This run uses the IHP SG13G2 PDK with a modified .lib file. The gates' delay, capacitance and power values were changed, so the results differ from those of the original IHP SG13G2. The other PDK files (.lef, .gds, wire RC) are unchanged.

### src/rtl/serial_sub_ctrl.sv
// Bit-serial unsigned subtractor: one result bit per RUN cycle, LSB first,
// with a registered difference and final borrow presented on the RUN->DONE edge.
module serial_sub_ctrl #(
  parameter int WIDTH = 8
) (
  input  logic             i_clk,
  input  logic             i_rst_n,
  input  logic             i_start,
  input  logic [WIDTH-1:0] i_a,
  input  logic [WIDTH-1:0] i_b,
  output logic             o_busy,
  output logic             o_done,
  output logic [WIDTH-1:0] o_diff,
  output logic             o_borrow_out
);

  localparam int            CW   = $clog2(WIDTH);
  localparam logic [CW-1:0] LAST = CW'(WIDTH - 1);

  typedef enum logic [1:0] {
    IDLE = 2'd0,
    RUN  = 2'd1,
    DONE = 2'd2
  } state_t;

  state_t           r_state;
  logic [WIDTH-1:0] r_a;
  logic [WIDTH-1:0] r_b;
  logic [WIDTH-1:0] r_res;
  logic [CW-1:0]    r_cnt;
  logic             r_bin;
  logic [WIDTH-1:0] r_diff;
  logic             r_borrow;

  logic w_d1;
  logic w_b1;
  logic w_di;
  logic w_b2;
  logic w_bout;

  // Two cascaded half-subtractors on the current LSBs
  assign w_d1   = r_a[0] ^ r_b[0];
  assign w_b1   = ~r_a[0] & r_b[0];
  assign w_di   = w_d1 ^ r_bin;
  assign w_b2   = ~w_d1 & r_bin;
  assign w_bout = w_b1 | w_b2;

  always_ff @(posedge i_clk or negedge i_rst_n) begin
    if (!i_rst_n) begin
      r_state  <= IDLE;
      r_a      <= '0;
      r_b      <= '0;
      r_res    <= '0;
      r_cnt    <= '0;
      r_bin    <= 1'b0;
      r_diff   <= '0;
      r_borrow <= 1'b0;
    end else begin
      case (r_state)
        IDLE: begin
          if (i_start) begin
            r_a     <= i_a;
            r_b     <= i_b;
            r_cnt   <= '0;
            r_bin   <= 1'b0;
            r_state <= RUN;
          end
        end
        RUN: begin
          r_a   <= {1'b0, r_a[WIDTH-1:1]};
          r_b   <= {1'b0, r_b[WIDTH-1:1]};
          r_res <= {w_di, r_res[WIDTH-1:1]};
          r_bin <= w_bout;
          if (r_cnt == LAST) begin
            // Hold the counter at its last value so it never wraps
            r_diff   <= {w_di, r_res[WIDTH-1:1]};
            r_borrow <= w_bout;
            r_state  <= DONE;
          end else begin
            r_cnt <= r_cnt + 1'b1;
          end
        end
        DONE: begin
          r_state <= IDLE;
        end
        default: begin
          r_state <= IDLE;
        end
      endcase
    end
  end

  assign o_busy       = (r_state != IDLE);
  assign o_done       = (r_state == DONE);
  assign o_diff       = r_diff;
  assign o_borrow_out = r_borrow;

endmodule

### config.mk
export PLATFORM = ihp-sg13g2
export DESIGN_NAME = serial_sub_ctrl
export DESIGN_NICKNAME = d
export VERILOG_FILES = /design/src/rtl/serial_sub_ctrl.sv
export SDC_FILE = /design/constraint.sdc
export NUM_CORES = 1
export LEC_CHECK = 0
export BUFFER_PORTS_ARGS = -buffer_cell sg13g2_buf_2
export CAP_MARGIN = 20
export CORE_AREA = 20 20 100 103
export CTS_CLUSTER_DIAMETER = 200
export DETAILED_ROUTE_END_ITERATION = 10
export DIE_AREA = 0 0 120 123
export LIB_FILES = /design/modified/sg13g2_stdcell_typ_1p20V_25C.lib
export PLACE_DENSITY_LB_ADDON = 0.12
export SYNTH_ARGS = -nofsm -noshare
export SYNTH_HDL_FRONTEND = slang
export SYNTH_SLANG_ARGS = --single-unit
### constraint.sdc
create_clock -name i_clk -period 2.4 [get_ports i_clk]
set_input_delay 0.48 -clock i_clk [delete_from_list [all_inputs] [get_ports i_clk]]
set_output_delay 0.48 -clock i_clk [all_outputs]
set_load 0.03 [all_outputs]
### ihp-sg13g2_excerpts/config.mk
# Excerpt of ihp-sg13g2/config.mk
# A value set with ?= is a default, which the design's own settings replace.
export DONT_USE_CELLS += \
sg13g2_lgcp_1 \
sg13g2_sighold \
sg13g2_slgcp_1 \
sg13g2_dfrbp_2
export CORE_MARGIN ?= 17.5
export PLACE_DENSITY ?= 0.65
export MIN_ROUTING_LAYER    ?= Metal2
export MAX_ROUTING_LAYER    ?= Metal5
### ihp-sg13g2_excerpts/tech.lef
# Excerpt of ihp-sg13g2/lef/sg13g2_tech.lef
LAYER Metal2
  TYPE ROUTING ;
  DIRECTION VERTICAL ;
  PITCH 0.48 ;
  WIDTH 0.20 ;
END Metal2
LAYER Metal3
  TYPE ROUTING ;
  DIRECTION HORIZONTAL ;
  PITCH 0.42 ;
  WIDTH 0.20 ;
END Metal3
LAYER Metal4
  TYPE ROUTING ;
  DIRECTION VERTICAL ;
  PITCH 0.48 ;
  WIDTH 0.20 ;
END Metal4
LAYER Metal5
  TYPE ROUTING ;
  DIRECTION HORIZONTAL ;
  PITCH 0.42 ;
  WIDTH 0.20 ;
END Metal5
# Excerpt of ihp-sg13g2/lef/sg13g2_stdcell.lef
SITE CoreSite
  CLASS CORE ;
  SIZE 0.48 BY 3.78 ;
END CoreSite
### ihp-sg13g2_excerpts/setRC.tcl
# Excerpt of ihp-sg13g2/setRC.tcl
# Resistance in kohm and capacitance in pF, per um of wire. Final timing uses extracted values instead.
set_layer_rc -layer Metal2 -resistance 2.53519E-03 -capacitance 1.69121E-04
set_layer_rc -layer Metal3 -resistance 1.54329E-03 -capacitance 1.82832E-04
set_layer_rc -layer Metal4 -resistance 6.31424E-04 -capacitance 1.66454E-04
set_layer_rc -layer Metal5 -resistance 6.84051E-04 -capacitance 8.57431E-05
set_wire_rc -signal -resistance 2.07259E-03 -capacitance 1.73072E-04
set_wire_rc -clock -resistance 2.48603E-03 -capacitance 1.44812E-04
### ihp-sg13g2_excerpts/modified/cells.lib
/* Modified .lib (not the original IHP SG13G2 values) */
/* Excerpt of the modified library that the flow read. Cells: for some kinds of gate, the type with
   the most total area after synthesis of run 1. It also covers part of the worst setup path after
   synthesis of run 1. Delay tables are given for some arcs of that path, cut to the rows and
   columns near its slews and loads. Where several tables fit an arc's edges, the slowest sets its
   delay; tables that set no delay on this path are left out. The other tables are samples, cut to
   their first index points. Other cells, attributes and tables are omitted. */
/* /design/modified/sg13g2_stdcell_typ_1p20V_25C.lib (modified) */
library (sg13g2_stdcell_typ_1p20V_25C) {
  delay_model : table_lookup;
  capacitive_load_unit (1,pf);
  leakage_power_unit : "1pW";
  time_unit : "1ns";
  voltage_unit : "1V";
  nom_voltage : 1.2;
  power_lut_template (POWER_7x7ds1) {
    variable_1 : input_transition_time;
    variable_2 : total_output_net_capacitance;
  }
  lu_table_template (TIMING_DELAY_7x7ds1) {
    variable_1 : input_net_transition;
    variable_2 : total_output_net_capacitance;
  }
  power_lut_template (passive_POWER_7x1ds1) {
    variable_1 : input_transition_time;
  }
  cell (sg13g2_a21oi_1) {
    area : 9.072;
    cell_leakage_power : 88.1473;
    pin (Y) {
      direction : "output";
      function : "!((A1*A2)+B1)";
      timing () {
        related_pin : "A1";
        timing_sense : negative_unate;
        timing_type : combinational;
        cell_rise (TIMING_DELAY_7x7ds1) {
          index_1 ("0.0186, 0.0966");
          index_2 ("0.001, 0.0234, 0.039");
          values ( \
            "0.0623906, 0.237675, 0.357419", \
            "0.0966216, 0.280845, 0.401153" \
          );
        }
      }
      internal_power () {
        related_pin : "B1";
        rise_power (POWER_7x7ds1) {
          index_1 ("0.0186, 0.0966");
          index_2 ("0.001, 0.0234, 0.039");
          values ( \
            "0.00176382, 0.00211574, 0.00208328", \
            "0.00171707, 0.00192001, 0.00195778" \
          );
        }
      }
    }
    pin (A1) {
      direction : "input";
      capacitance : 0.00364684;
      rise_capacitance : 0.00361296;
      fall_capacitance : 0.00368072;
    }
    pin (A2) {
      direction : "input";
      capacitance : 0.00368988;
      rise_capacitance : 0.00374594;
      fall_capacitance : 0.00363382;
    }
    pin (B1) {
      direction : "input";
      capacitance : 0.00348273;
      rise_capacitance : 0.00356805;
      fall_capacitance : 0.00339743;
    }
  }
  cell (sg13g2_buf_2) {
    area : 9.072;
    cell_leakage_power : 130.712;
    pin (X) {
      direction : "output";
      function : "A";
    }
    pin (A) {
      direction : "input";
      capacitance : 0.00343123;
      rise_capacitance : 0.00348853;
      fall_capacitance : 0.00337393;
    }
  }
  cell (sg13g2_buf_4) {
    area : 14.5152;
    pin (X) {
      direction : "output";
      function : "A";
      timing () {
        related_pin : "A";
        timing_sense : positive_unate;
        timing_type : combinational;
        cell_fall (TIMING_DELAY_7x7ds1) {
          index_1 ("0.0186, 0.0966, 0.174");
          index_2 ("0.001, 0.0936");
          values ( \
            "0.0855491, 0.173505", \
            "0.136788, 0.226125", \
            "0.170599, 0.262795" \
          );
        }
      }
    }
    pin (A) {
      direction : "input";
      capacitance : 0.00484982;
      rise_capacitance : 0.00505555;
      fall_capacitance : 0.00464409;
    }
  }
  cell (sg13g2_dfrbpq_1) {
    area : 48.9888;
    cell_leakage_power : 367.572;
    pin (Q) {
      direction : "output";
      function : "IQ";
      timing () {
        related_pin : "CLK";
        timing_sense : non_unate;
        timing_type : rising_edge;
        cell_fall (TIMING_DELAY_7x7ds1) {
          index_1 ("0.0186, 0.0966");
          index_2 ("0.001, 0.0234, 0.039, 0.0648");
          values ( \
            "0.269999, 0.365957, 0.426529, 0.526503", \
            "0.335815, 0.431993, 0.492805, 0.592727" \
          );
        }
      }
    }
    pin (CLK) {
      direction : "input";
      capacitance : 0.0034621;
      rise_capacitance : 0.00371169;
      fall_capacitance : 0.00317091;
      internal_power () {
        rise_power (passive_POWER_7x1ds1) {
          index_1 ("0.0186, 0.0966, 0.174");
          values ( \
            "0.00762229, 0.00735574, 0.00737396" \
          );
        }
      }
    }
    pin (D) {
      direction : "input";
      capacitance : 0.00177452;
      rise_capacitance : 0.00176191;
      fall_capacitance : 0.00178715;
    }
    pin (RESET_B) {
      direction : "input";
      capacitance : 0.00635832;
      rise_capacitance : 0.00637074;
      fall_capacitance : 0.00634798;
    }
    ff (IQ,IQN) {
      clear : "RESET_B'";
      clocked_on : "CLK";
      next_state : "D";
    }
  }
  cell (sg13g2_inv_1) {
    area : 5.4432;
    cell_leakage_power : 53.5527;
    pin (Y) {
      direction : "output";
      function : "!(A)";
      timing () {
        related_pin : "A";
        timing_sense : negative_unate;
        timing_type : combinational;
        cell_rise (TIMING_DELAY_7x7ds1) {
          index_1 ("0.0186, 0.0966");
          index_2 ("0.001, 0.0234, 0.039");
          values ( \
            "0.0220042, 0.0908397, 0.137107", \
            "0.0426217, 0.136296, 0.184406" \
          );
        }
      }
    }
    pin (A) {
      direction : "input";
      capacitance : 0.00346961;
      rise_capacitance : 0.00353223;
      fall_capacitance : 0.00340701;
    }
  }
  cell (sg13g2_mux2_1) {
    area : 18.144;
    cell_leakage_power : 160.12;
    pin (X) {
      direction : "output";
      function : "(!S*A0)+(S*A1)";
      timing () {
        related_pin : "S";
        timing_sense : negative_unate;
        timing_type : combinational;
        when : "(A0 * !A1)";
        cell_fall (TIMING_DELAY_7x7ds1) {
          index_1 ("0.174, 0.3294, 0.6408");
          index_2 ("0.001, 0.0234");
          values ( \
            "0.253178, 0.33949", \
            "0.293154, 0.37959", \
            "0.351626, 0.438093" \
          );
        }
      }
      internal_power () {
        related_pin : "S";
        rise_power (POWER_7x7ds1) {
          index_1 ("0.0186, 0.0966");
          index_2 ("0.001, 0.0234, 0.039");
          values ( \
            "0.00744295, 0.00775504, 0.00777759", \
            "0.00736805, 0.00766432, 0.00771221" \
          );
        }
      }
    }
    pin (A0) {
      direction : "input";
      capacitance : 0.00294738;
      rise_capacitance : 0.00299239;
      fall_capacitance : 0.00290236;
    }
    pin (A1) {
      direction : "input";
      capacitance : 0.00305769;
      rise_capacitance : 0.00310251;
      fall_capacitance : 0.00301286;
    }
    pin (S) {
      direction : "input";
      capacitance : 0.00535333;
      rise_capacitance : 0.00540239;
      fall_capacitance : 0.00530427;
    }
  }
  cell (sg13g2_nand2_1) {
    area : 7.2576;
    cell_leakage_power : 57.6844;
    pin (Y) {
      direction : "output";
      function : "!(A*B)";
    }
    pin (A) {
      direction : "input";
      capacitance : 0.00274163;
      rise_capacitance : 0.00278126;
      fall_capacitance : 0.00270201;
    }
    pin (B) {
      direction : "input";
      capacitance : 0.00282921;
      rise_capacitance : 0.00294123;
      fall_capacitance : 0.00271719;
    }
  }
  cell (sg13g2_nand2b_2) {
    area : 14.5152;
    pin (Y) {
      direction : "output";
      function : "!(!A_N*B)";
      timing () {
        related_pin : "A_N";
        timing_sense : positive_unate;
        timing_type : combinational;
        cell_fall (TIMING_DELAY_7x7ds1) {
          index_1 ("0.0966, 0.174");
          index_2 ("0.001, 0.0468");
          values ( \
            "0.216625, 0.401137", \
            "0.262914, 0.449697" \
          );
        }
      }
    }
    pin (A_N) {
      direction : "input";
      capacitance : 0.0020897;
      rise_capacitance : 0.00212049;
      fall_capacitance : 0.00205892;
    }
    pin (B) {
      direction : "input";
      capacitance : 0.00533488;
      rise_capacitance : 0.00542296;
      fall_capacitance : 0.00524679;
    }
  }
  cell (sg13g2_nor2b_1) {
    area : 9.072;
    cell_leakage_power : 136.771;
    pin (Y) {
      direction : "output";
      function : "!(A+!B_N)";
    }
    pin (A) {
      direction : "input";
      capacitance : 0.00406364;
      rise_capacitance : 0.00416636;
      fall_capacitance : 0.00396092;
    }
    pin (B_N) {
      direction : "input";
      capacitance : 0.00314964;
      rise_capacitance : 0.00319162;
      fall_capacitance : 0.00310768;
    }
  }
  cell (sg13g2_nor3_2) {
    area : 16.3296;
    pin (Y) {
      direction : "output";
      function : "!(A+B+C)";
      timing () {
        related_pin : "B";
        timing_sense : negative_unate;
        timing_type : combinational;
        cell_rise (TIMING_DELAY_7x7ds1) {
          index_1 ("0.0186, 0.0966");
          index_2 ("0.0468, 0.078");
          values ( \
            "0.34752, 0.524572", \
            "0.38505, 0.562801" \
          );
        }
      }
    }
    pin (A) {
      direction : "input";
      capacitance : 0.00800597;
      rise_capacitance : 0.00791453;
      fall_capacitance : 0.0080974;
    }
    pin (B) {
      direction : "input";
      capacitance : 0.007995;
      rise_capacitance : 0.00799271;
      fall_capacitance : 0.00799728;
    }
    pin (C) {
      direction : "input";
      capacitance : 0.00774487;
      rise_capacitance : 0.00798298;
      fall_capacitance : 0.00750675;
    }
  }
  cell (sg13g2_o21ai_1) {
    area : 9.072;
    cell_leakage_power : 145.636;
    pin (Y) {
      direction : "output";
      function : "!((A1+A2)*B1)";
      timing () {
        related_pin : "A1";
        timing_sense : negative_unate;
        timing_type : combinational;
        cell_rise (TIMING_DELAY_7x7ds1) {
          index_1 ("0.0186, 0.0966");
          index_2 ("0.001, 0.0234");
          values ( \
            "0.114967, 0.384638", \
            "0.163999, 0.440375" \
          );
        }
      }
    }
    pin (A1) {
      direction : "input";
      capacitance : 0.0034727;
      rise_capacitance : 0.00356811;
      fall_capacitance : 0.00337729;
    }
    pin (A2) {
      direction : "input";
      capacitance : 0.00344082;
      rise_capacitance : 0.00363337;
      fall_capacitance : 0.00324827;
    }
    pin (B1) {
      direction : "input";
      capacitance : 0.00330592;
      rise_capacitance : 0.00339861;
      fall_capacitance : 0.00321323;
    }
  }
  cell (sg13g2_or2_1) {
    area : 9.072;
    cell_leakage_power : 103.406;
    pin (X) {
      direction : "output";
      function : "(A+B)";
      timing () {
        related_pin : "A";
        timing_sense : positive_unate;
        timing_type : combinational;
        cell_rise (TIMING_DELAY_7x7ds1) {
          index_1 ("0.0186, 0.0966, 0.174");
          index_2 ("0.001, 0.0234");
          values ( \
            "0.0890594, 0.193299", \
            "0.147778, 0.252844", \
            "0.185645, 0.292085" \
          );
        }
      }
    }
    pin (A) {
      direction : "input";
      capacitance : 0.00269094;
      rise_capacitance : 0.00268064;
      fall_capacitance : 0.00270123;
    }
    pin (B) {
      direction : "input";
      capacitance : 0.00250386;
      rise_capacitance : 0.00256037;
      fall_capacitance : 0.00244734;
    }
  }
  cell (sg13g2_xnor2_1) {
    area : 14.5152;
    cell_leakage_power : 222.034;
    pin (Y) {
      direction : "output";
      function : "!(A^B)";
      timing () {
        related_pin : "A";
        timing_sense : non_unate;
        timing_type : combinational;
        cell_rise (TIMING_DELAY_7x7ds1) {
          index_1 ("0.0186, 0.0966, 0.174");
          index_2 ("0.001, 0.0234, 0.039");
          values ( \
            "0.0881217, 0.301992, 0.447682", \
            "0.132739, 0.354104, 0.500384", \
            "0.160456, 0.399115, 0.546658" \
          );
        }
      }
    }
    pin (A) {
      direction : "input";
      capacitance : 0.00545314;
      rise_capacitance : 0.00548533;
      fall_capacitance : 0.00542094;
    }
    pin (B) {
      direction : "input";
      capacitance : 0.00493566;
      rise_capacitance : 0.00495632;
      fall_capacitance : 0.004915;
    }
  }
}
(results with the modified .lib)
Word-level counts from Yosys, hierarchy flattened
Index checks and enable logic that the tools add are counted.
- flip-flop bits (word level): 39
- latch bits: 0
- bits in writable memories: 0
- memory bits (read-only): 0
- input bits: 19
- output and inout port bits: 11
- logic and storage cells: 41
- memories kept: 0
- add/subtract/negate cells: 1
- $mul: 0
- div/mod/pow operators: 0
- $lt $le $gt $ge: 0
- eq/ne operators: 6
- shifts and indexed selects: 0
- muxes and demuxes: 12
- bitwise logic cells: 7
- reductions and logical operators: 7
- operator list (cell ; count):
    one-hot mux 8 bit (2 select lines) ; 2
    two-way mux 8 bit ; 2
    two-way mux 3 bit ; 2
    != test 2 bit (second input constant) ; 3
    one-hot mux 3 bit (2 select lines) ; 1
    AND reduction 2 bit ; 3
    two-way mux 2 bit ; 2
    one-hot mux 2 bit (2 select lines) ; 1
    nonzero test 2 bit ; 2
    adder 3 x 1 -> 3 bit (second input constant) ; 1
    == test 3 bit (second input constant) ; 1
    AND reduction 3 bit ; 1
    AND 1 bit ; 2
    == test 2 x 1 -> 1 bit (second input constant) ; 1
    == test 2 bit (second input constant) ; 1
    zero test 2 bit ; 1
    NOT 1 bit ; 2
    one-hot mux 1 bit (2 select lines) ; 1
    bitwise XOR 1 bit ; 2
    two-way mux 1 bit ; 1
    bitwise OR 1 bit ; 1

Depth between registers and ports, before layout
Gate-level depths: netlist of run 1.
- word-level depth: 5
- mapped depth: 6

Worst setup path before layout of run 1
No wires, ideal clock.
- kind: flip-flop to flip-flop
- from: register r_state[1]
- to: register r_borrow, in the netlist o_borrow_out
- library setup time: 224 ps
- data arrival time: 1445 ps
- path slack: 731 ps
- cell stages (with the launch flop): 5
- buffers on the path: 1
- period minus slack after synthesis: 1669 ps
- cell sequence: dfrbpq_1 -> nand2b_2 -> buf_4 -> nor3_2 -> mux2_1
- longest elaborated chain between the ends: 2
- RTL lines (item ; RTL line ; source):
    from (decl) ; 26 ; state_t r_state;
    from (signal assigned) ; 50 ; r_state <= IDLE;
    from (signal assigned) ; 66 ; r_state <= RUN;
    from (signal assigned) ; 78 ; r_state <= DONE;
    == test 2 x 1 -> 1 bit ; 59 ; case (r_state)
    AND reduction 2 bit (no line) ; n/a ;
    to (signal assigned) ; 77 ; r_borrow <= w_bout;
    to (decl) ; 33 ; logic r_borrow;
Every way passes these cells.
A chain may end at the register's enable or synchronous reset.

Worst setup path after layout of run 1
- from: register r_state[1]
- to: register r_diff[4], in the netlist o_diff[4]
- longest elaborated chain between the ends: 2
- RTL lines (item ; RTL line ; source):
    == test 2 x 1 -> 1 bit ; 59 ;
    AND reduction 2 bit (no line) ; n/a ;
    to (signal assigned) ; 76 ; r_diff <= {w_di, r_res[WIDTH-1:1]};
    to (decl) ; 32 ; logic [WIDTH-1:0] r_diff;
Every way passes these cells.

Cells and area after synthesis of run 1, for the excerpt's cell types
- cells by type (cell type ; count ; area (um^2)):
    dfrbpq_1 ; 38 ; 1861.6
    mux2_1 ; 44 ; 798.3
    a21oi_1 ; 5 ; 45.4
    nand2_1 ; 6 ; 43.5
    buf_2 ; 4 ; 36.3
    o21ai_1 ; 4 ; 36.3
    xnor2_1 ; 2 ; 29.0
    nor2b_1 ; 3 ; 27.2
    inv_1 ; 4 ; 21.8
    or2_1 ; 2 ; 18.1
    nor3_2 ; 1 ; 16.3
    buf_4 ; 1 ; 14.5
    nand2b_2 ; 1 ; 14.5
    other types (6) ; 12 ; 134.2
    all cells ; 127 ; 3097.1

Cell delays on the worst setup path before layout of run 1
No wires, ideal clock.
- kind: flip-flop to flip-flop
- launch clock arrival: 0.0000 ns
- arc by arc (cell type ; timing arc ; transitions ; input slew (ns) ; load (pF) ; cell delay (ns)):
    dfrbpq_1 ; CLK to Q ; rise to fall ; 0.0000 ; 0.0249 ; 0.3559
    nand2b_2 ; A_N to Y ; fall to fall ; 0.1454 ; 0.0046 ; 0.2606
    buf_4 ; A to X ; fall to fall ; 0.0581 ; 0.0200 ; 0.1297
    nor3_2 ; B to Y ; fall to rise ; 0.0431 ; 0.0504 ; 0.3797
    mux2_1 ; S to X ; rise to fall ; 0.4509 ; 0.0018 ; 0.3190
- data arrival time: 1.4449 ns
- required time: 2.1755 ns
- path slack: 0.7306 ns

(results with the modified .lib)
==> out/qor.yml, run 1 <==
run_status:
  outcome: "complete, no violations"
global_routing:
  grt_pass1_wl_um: 7290
  grt_max_degree: 9
  overflow: 0
  track_usage_pct: 4.56
  grt_pass1_vias: 1135
  antenna_found_initial: 0
timing:
  max_freq_mhz: 520
  tns_ns: 0
  rsz0062_at_grt: "false"
  setup_viol_count_final: 0
  worst_pin_slew_ns: 0.350
  drv_fanout: 0
  report.final.slew_viol_count: 0
  finalHoldViolations: 0
  fin_crit_sh_pct: 80.1
  slew_headroom_pct: 86.0
  layout_min_cycle_time_ns: 1.92
  finClkSkew_ns: 0.00764
routing:
  drtIter0Drc: 23
  vias_per_cell: 5.89
  finalWirelength_um: 4550
  drt-wirelength-per-cell_um: 26.3
  drc: 0
  first_pass_iters: 4
  vias: 1019
  ant_nets: 0
yosys:
  synth_cell_types: 19
  synth_area_um2: 3100
  synth-seq-cells: 38
  syn_nets: 146
  synth_warnings: 1
  syn_inst: 127
  synth_top_cell_by_area: "dfrbpq_1"
  synth_area_leaders: "dfrbpq_1, mux2_1, a21oi_1"
  synth-seq-area-share_pct: 60.1
  yosysTopAreaCellShare_pct: 60.1
  syn-mean-instance-area_um2: 24.4
finish:
  final_nets: 192
  register_area_um2: 1860
  finalNonFillerCells: 173
  layout_common_cells: "mux2_1, dfrbpq_1, buf_2"
  antenna_cells: 0
  multiInputGateArea_um2: 1140
  drive_gt1_share_pct: 24.3
  area.growth.synth_to_final_pct: 13.6
  n_fill_cell: 324
  final_common_cell: "mux2_1"
clock_network:
  cts-root-buf: "buf_4"
  cts-htree-levels: 3
  cts_resized: 0
  ctsHoldBuffers: 0
  clock_latency_ns: 0.34
  cts_buffer_depth: 2
  tritoncts: "done"
  clock-sinks: 38
  cts_setup_buffers: 0
  path_clk_slew_ns: 0.07
  numCtsBuffers: 9
floorplan:
  dieArea_um2: 14800
  coreArea_um2: 6330
  io_pins: 30
  rows: 21
  dieHeight_um: 123
  die_w_um: 120
  start_util_pct: 49.0
  taps: 0
place:
  dp_hpwl_um: 3530
  gp_congestion: 0.486
  io_buffer_count: 29
  dp.cells: 162
setup_path:
  critPathLaunchType: "flip-flop"
  cp_top_family: "simple AND/OR/NAND/NOR gates"
  r2r-start: "r_state[1]$_DFFE_PN0P_"
  crit_arrival_ns: 2.06
  required_ns: 2.54
  crit_type: "flip-flop to flip-flop"
  regToRegEndpoint: "o_diff[4]$_DFFE_PN0P_"
  r2r_cells: 4
  crit_chain: "nand2b_2 > nor3_2 > buf_1 > mux2_1"
  slowest_delay_ns: 0.44
  critPathMaxFanout: 8
  crit_cells: 4
  path_buf_inv: 1
  end_kind: "flip-flop"
  cp_slowest_cell: "dfrbpq_1"
  cp-endpoint: "o_diff[4]$_DFFE_PN0P_"
  crit_start: "r_state[1]$_DFFE_PN0P_"
  reg2reg_slack_ns: 0.48
job:
  drv_cap: 0
power:
  leakagePower_uw: 0.205
  ir_worst_vdd_mv: 1.95
  p_per_area_nw_per_um2: 594
hold_path:
  hold_path.class: "input port to flip-flop"
[registers in the layout, summed over array words and instances (netlist names)]
name,cells
o_borrow_out,1
o_diff,8
r_a,8
r_b,8
r_bin,1
r_cnt,3
r_res,7
r_state,2
[metrics by stage]
stage	utilization, %	total power, µW	setup slack (ns)	hold WS, ns	instance area (µm²)
3_5_place_dp	53.4	1840	0.482	0.516	3380
6_report	55.6	2090	0.477	0.492	3520
5_1_grt	55.6	2230	0.336	0.477	3520
4_1_cts	55.6	2120	0.444	0.481	3520
2_1_floorplan	-	1660	0.731	0.498	3100
3_3_place_gp	53.4	1820	0.565	0.515	3380
[how the worst min path moves through the flow]
stage	end	cells past startpoint	start
floorplan	r_a[1]$_DFFE_PN0P_	1	r_a[1]$_DFFE_PN0P_
finish	r_a[7]$_DFFE_PN0P_	3	i_a[7]
CTS	r_a[7]$_DFFE_PN0P_	3	i_a[7]
global route	r_a[7]$_DFFE_PN0P_	3	i_a[7]
detailed placement	o_diff[0]$_DFFE_PN0P_	1	r_res[1]$_DFFE_PN0P_
global placement	r_a[2]$_DFFE_PN0P_	1	r_a[2]$_DFFE_PN0P_
[layer usage]
metal   GRT usage (%)  up-vias  routed length, µm
Metal1              -      567                  -
Metal2           11.6      450               2460
Metal3           7.15        2               2060
Metal4              0        0                 30
Metal5              0        -                  0
[kinds of logic after synthesis]
group | after synthesis | share of synthesized area [%]
AO/OA/AOI/OAI | 14 | 4.57
XOR/XNOR | 2 | 0.937
buffers and inverters | 10 | 3.10
flip-flops | 38 | 60.1
multiplexers | 44 | 25.8
AND/OR/NAND/NOR | 19 | 5.51
[final cells by class]
| class | count | area share (%) |
|---|---|---|
| sequential | 38 | 52.9 |
| multi-input combinational | 79 | 32.4 |
| timing repair buffer | 41 | 10.1 |
| clock buffer | 9 | 3.71 |
| inverter | 4 | 0.619 |
| clock inverter | 2 | 0.309 |
[cells in the mapped netlist, drive strengths merged]
master	number
nand4	1
a22oi	2
buf	6
inv	4
xnor2	2
nand2	6
a21oi	5
o21ai	4
nor2	3
nand2b	3
nor3	1
dfrbpq	38
a21o	3
nor2b	3
or2	2
mux2	44
[tightest hold or removal path: stages]
cell and delay (ns):
buf_2 0.08, a22oi_1 0.10, o21ai_1 0.11
[where the power goes]
part           switching (µW)  internal [µW]
registers                 133            892
clock network             160            114
logic                     371            418
total                     664           1420
Note: power is estimated with default switching activity, not from simulation.
==> run 2: changes to the inputs <==
clock period = 1.9 ns   (was 2.4 ns; I/O delays follow)
(results with the modified .lib)
==> run 2 against run 1 <==
  * Wire length down 2.1%
  * Critical endpoint is now o_done
  * Register-to-register slack got worse by 0.28 ns
  * Critical path type is now flip-flop to output port
  * Clock power is 25% higher
  * Global-route usage is 0.10 points lower
  * Final cell count up 1.7%
  * Combinational power is 29% higher
  * Largest power group unchanged
==> out/qor.yml, run 2 (same netlist as run 1, synthesis figures left out) <==
global_routing:
  grt_pass1_wl_um: 7190
  antenna_found_initial: 0
  grt_max_degree: 9
  overflow: 0
  grt_pass1_vias: 1169
  track_usage_pct: 4.46
floorplan:
  dieArea_um2: 14800
  dieHeight_um: 123
  coreArea_um2: 6330
  io_pins: 30
  taps: 0
  die_w_um: 120
  rows: 21
  start_util_pct: 49.0
timing:
  rsz0062_at_grt: "false"
  setup_slack_ns: 0.141
  slew_headroom_pct: 85.3
  setup_viol_count_final: 0
  fin_crit_sh_pct: 92.6
  report.final.slew_viol_count: 0
  tns_ns: 0
  finClkSkew_ns: 0.00413
  worst_pin_slew_ns: 0.370
  max_freq_mhz: 568
  layout_min_cycle_time_ns: 1.76
  drv_fanout: 0
  finalHoldViolations: 0
place:
  dp_slack_ns: 0.216
  io_buffer_count: 29
  dp_hpwl_um: 3520
  gp_congestion: 0.493
clock_network:
  tritoncts: "done"
  clock-sinks: 38
  cts_setup_buffers: 0
  clock_latency_ns: 0.34
  ctsHoldBuffers: 0
  cts_resized: 0
  cts_buffer_depth: 2
  path_clk_slew_ns: 0.06
  cts-htree-levels: 3
  cts-root-buf: "buf_4"
  numCtsBuffers: 9
routing:
  drc: 0
  finalWirelength_um: 4460
  drtIter0Drc: 51
  ant_nets: 0
  drt-wirelength-per-cell_um: 25.3
  vias_per_cell: 5.81
  vias: 1022
  first_pass_iters: 4
hold_path:
  min_to: "r_a[7]$_DFFE_PN0P_"
  hold_start: "i_a[7]"
  hold_path.class: "input port to flip-flop"
  hold_depth: 3
job:
  drv_cap: 0
setup_path:
  crit_arrival_ns: 1.38
  r2r-start: "r_state[0]$_DFFE_PN0P_"
  end_kind: "output port"
  regToRegEndpoint: "o_diff[3]$_DFFE_PN0P_"
  critPathLaunchType: "flip-flop"
  reg2reg_slack_ns: 0.20
  r2r_cells: 4
  critPathMaxFanout: 6
  crit_type: "flip-flop to output port"
  required_ns: 1.52
finish:
  area.growth.synth_to_final_pct: 14.4
  drive_gt1_share_pct: 24.4
  final_nets: 195
  layout_common_cells: "mux2_1, dfrbpq_1, buf_2"
  antenna_cells: 0
  final_common_cell: "mux2_1"
power:
  ir_worst_vdd_mv: 5.45
  leakagePower_uw: 0.199
  p_per_area_nw_per_um2: 747
run_status:
  outcome: "complete, no violations"
-- run 2: per-stage QoR --
step,total power [µW],hold WS (ns),area [µm²],util (%),std cells
2_1_floorplan,2100,0.498,3100,-,127
3_3_place_gp,2310,0.517,3400,53.7,165
3_5_place_dp,2340,0.519,3400,53.7,165
4_1_cts,2680,0.405,3540,56.0,176
5_1_grt,2830,0.417,3540,56.0,176
6_report,2650,0.412,3540,56.0,176
-- run 2: worst max-delay path by stage --
| stage | slack, ns | cells after the start | from | endpoint |
|---|---|---|---|---|
| 2_1_floorplan | 0.23 | 4 | r_state[1]$_DFFE_PN0P_ | o_borrow_out$_DFFE_PN0P_ |
| 3_3_place_gp | 0.20 | 4 | r_state[0]$_DFFE_PN0P_ | o_diff[3]$_DFFE_PN0P_ |
| 3_5_place_dp | 0.22 | 4 | r_state[0]$_DFFE_PN0P_ | o_diff[3]$_DFFE_PN0P_ |
| 4_1_cts | 0.08 | 4 | r_state[0]$_DFFE_PN0P_ | o_done |
| 5_1_grt | 0.03 | 4 | r_state[0]$_DFFE_PN0P_ | o_done |
| 6_report | 0.14 | 4 | r_state[0]$_DFFE_PN0P_ | o_done |
-- run 2: worst max-delay path, stage by stage, from the launching register on --
cell and delay [ns]:
dfrbpq_1 0.38, buf_2 0.19, buf_1 0.15, nor2_1 0.12, buf_2 0.20
-- run 2: final cells by class --
cell class	count	area [µm²]
Fill cell	340	2780
Sequential cell	38	1860
Multi-Input combinational cell	79	1140
Timing Repair Buffer	44	377
Clock buffer	9	131
Inverter	4	21.8
Clock inverter	2	10.9
-- run 2: metal layers --
metal	GRT usage [%]	vias to the layer above	wire length (µm)
Metal2	11.2	446	2430
Metal5	0	-	0
Metal1	-	572	-
Metal4	0	0	16
Metal3	7.08	4	2010
-- run 2: report_power, final --
group / switching [µW] / internal [µW] / total [µW]
logic: 483 / 535 / 1020
clock network: 197 / 144 / 342
registers: 159 / 1130 / 1290
total: 840 / 1810 / 2650
==> run 3: changes to the inputs <==
clock period = 1.5 ns   (was 1.9 ns; I/O delays follow)
(results with the modified .lib)
==> run 3 against run 2 <==
  * The flow now finishes with violations (setup timing)
  * Die area is the same
  * Total power increased by 37%
  * Critical path type unchanged
  * Combinational power grew 48%
  * Highest routed layer unchanged
  * Clock power grew 43%
  * Utilization increased by 3.9 points
==> out/qor.yml, run 3 (same netlist as run 1, synthesis figures left out) <==
run_status:
  outcome: "finished with violations"
  violations: "setup timing"
timing:
  setup_viol_count_final: 16
  setup_slack_ns: -0.0414
  finalHoldViolations: 0
  rsz0062_at_grt: "true"
  slew_headroom_pct: 87.7
  max_freq_mhz: 649
  whs_ns: 0.301
  report.final.slew_viol_count: 0
  drv_fanout: 0
  layout_min_cycle_time_ns: 1.54
  worst_pin_slew_ns: 0.310
  finClkSkew_ns: 0.00868
  fin_crit_sh_pct: 103
finish:
  drive_gt1_share_pct: 29.5
  final_common_cell: "mux2_1"
  antenna_cells: 0
  n_fill_cell: 320
  layout_common_cells: "mux2_1, dfrbpq_1, buf_2"
  finalNonFillerCells: 193
  area.growth.synth_to_final_pct: 22.3
  final_nets: 207
power:
  p_switching_uw: 1160
  switching_share_pct: 32.1
  ir_worst_vdd_mv: 7.02
  p_clk_share_pct: 13.5
  comb_power_share_pct: 41.6
  leakagePower_uw: 0.188
  p_per_area_nw_per_um2: 956
  fin_total_pwr_uw: 3620
  seqPwrFrac_pct: 44.9
  p_int_uw: 2460
routing:
  vias_per_cell: 5.64
  ant_nets: 0
  vias: 1089
  drtIter0Drc: 52
  drc: 0
  first_pass_iters: 4
  drt-wirelength-per-cell_um: 25.5
  finalWirelength_um: 4920
setup_path:
  critPathMaxFanout: 7
  end_kind: "output port"
  crit_type: "flip-flop to output port"
  crit_arrival_ns: 1.24
  r2r_cells: 4
  path_buf_inv: 2
  crit_cells: 3
  critPathLaunchType: "flip-flop"
  crit_chain: "buf_8 > or2_1 > buf_2"
  required_ns: 1.20
  cp_slowest_cell: "dfrbpq_2"
  slowest_delay_ns: 0.40
  cp_top_family: "flip-flops"
global_routing:
  grt_pass1_vias: 1271
  track_usage_pct: 5.09
  overflow: 0
  antenna_found_initial: 0
  grt_pass1_wl_um: 8170
  grt_max_degree: 9
floorplan:
  dieArea_um2: 14800
  coreArea_um2: 6330
  rows: 21
  taps: 0
  die_w_um: 120
  io_pins: 30
  start_util_pct: 49.0
  dieHeight_um: 123
place:
  dp_hpwl_um: 3690
  io_buffer_count: 29
  dp.cells: 172
  gp_congestion: 0.497
clock_network:
  tritoncts: "done"
  path_clk_slew_ns: 0.07
  clock-sinks: 38
  cts_buffer_depth: 2
  cts-root-buf: "buf_4"
  numCtsBuffers: 9
  clock_latency_ns: 0.35
  cts-htree-levels: 3
job:
  drv_cap: 0
hold_path:
  hold_depth: 3
  hold_path.class: "input port to flip-flop"
run 3: cell type report:
type                            count  area [µm²]  share of cell area (%)
Clock buffer                       14         167                    4.41
Clock inverter                      2        10.9                   0.287
Inverter                            4        21.8                   0.575
Multi-Input combinational cell     79        1150                    30.3
Sequential cell                    38        1870                    49.3
Timing Repair Buffer               56         575                    15.2
run 3: path summary, 6_finish.rpt:
check | start | endpoint | slack (ns)
max | r_state[0]$_DFFE_PN0P_ | o_busy | -0.04
min | i_a[7] | r_a[7]$_DFFE_PN0P_ | 0.30
max reg2reg | r_state[1]$_DFFE_PN0P_ | o_diff[4]$_DFFE_PN0P_ | -0.04
min reg2reg | o_diff[6]$_DFFE_PN0P_ | o_diff[6]$_DFFE_PN0P_ | 0.54
max in group asynchronous | i_rst_n | o_diff[2]$_DFFE_PN0P_ | 0.67
min in group asynchronous | i_rst_n | r_state[1]$_DFFE_PN0P_ | 0.36
run 3: worst register-to-register path, stage delays in order (launching register included):
cell and delay [ns]:
dfrbpq_2 0.36, nand2b_2 0.26, nor3_2 0.27, buf_8 0.22, mux2_1 0.22
run 3: metal layers:
layer	vias up	wire, µm	global-route usage (%)
Metal1	608	-	-
Metal2	473	2760	13.2
Metal3	8	2070	7.76
Metal4	0	89	0
Metal5	-	0	0
run 3: through the flow:
stage | TNS [ns] | utilization (%) | cell area [µm²] | setup WS, ns
4_1_cts | -0.204 | 59.0 | 3730 | -0.0614
5_1_grt | -1.97 | 59.9 | 3790 | -0.116
3_5_place_dp | -0.472 | 55.4 | 3500 | -0.0384
6_report | -0.337 | 59.9 | 3790 | -0.0414
3_3_place_gp | 0 | 55.4 | 3500 | 0.0147
2_1_floorplan | -1.52 | - | 3100 | -0.117
run 3: power by group through the flow:
stage,Combinational [µW],Clock (µW),Sequential [µW]
after floorplan,957,0,1710
after global placement,1390,0,1630
after detailed placement,1430,0,1640
after CTS,1490,507,1640
after global routing,1650,548,1670
final,1510,488,1630
run 3: repair_timing:
action,in CTS,in global routing
gates resized for setup,6,6
setup endpoints to repair,20,29
hold buffers,0,0
pin swaps,1,2
setup buffers,3,3
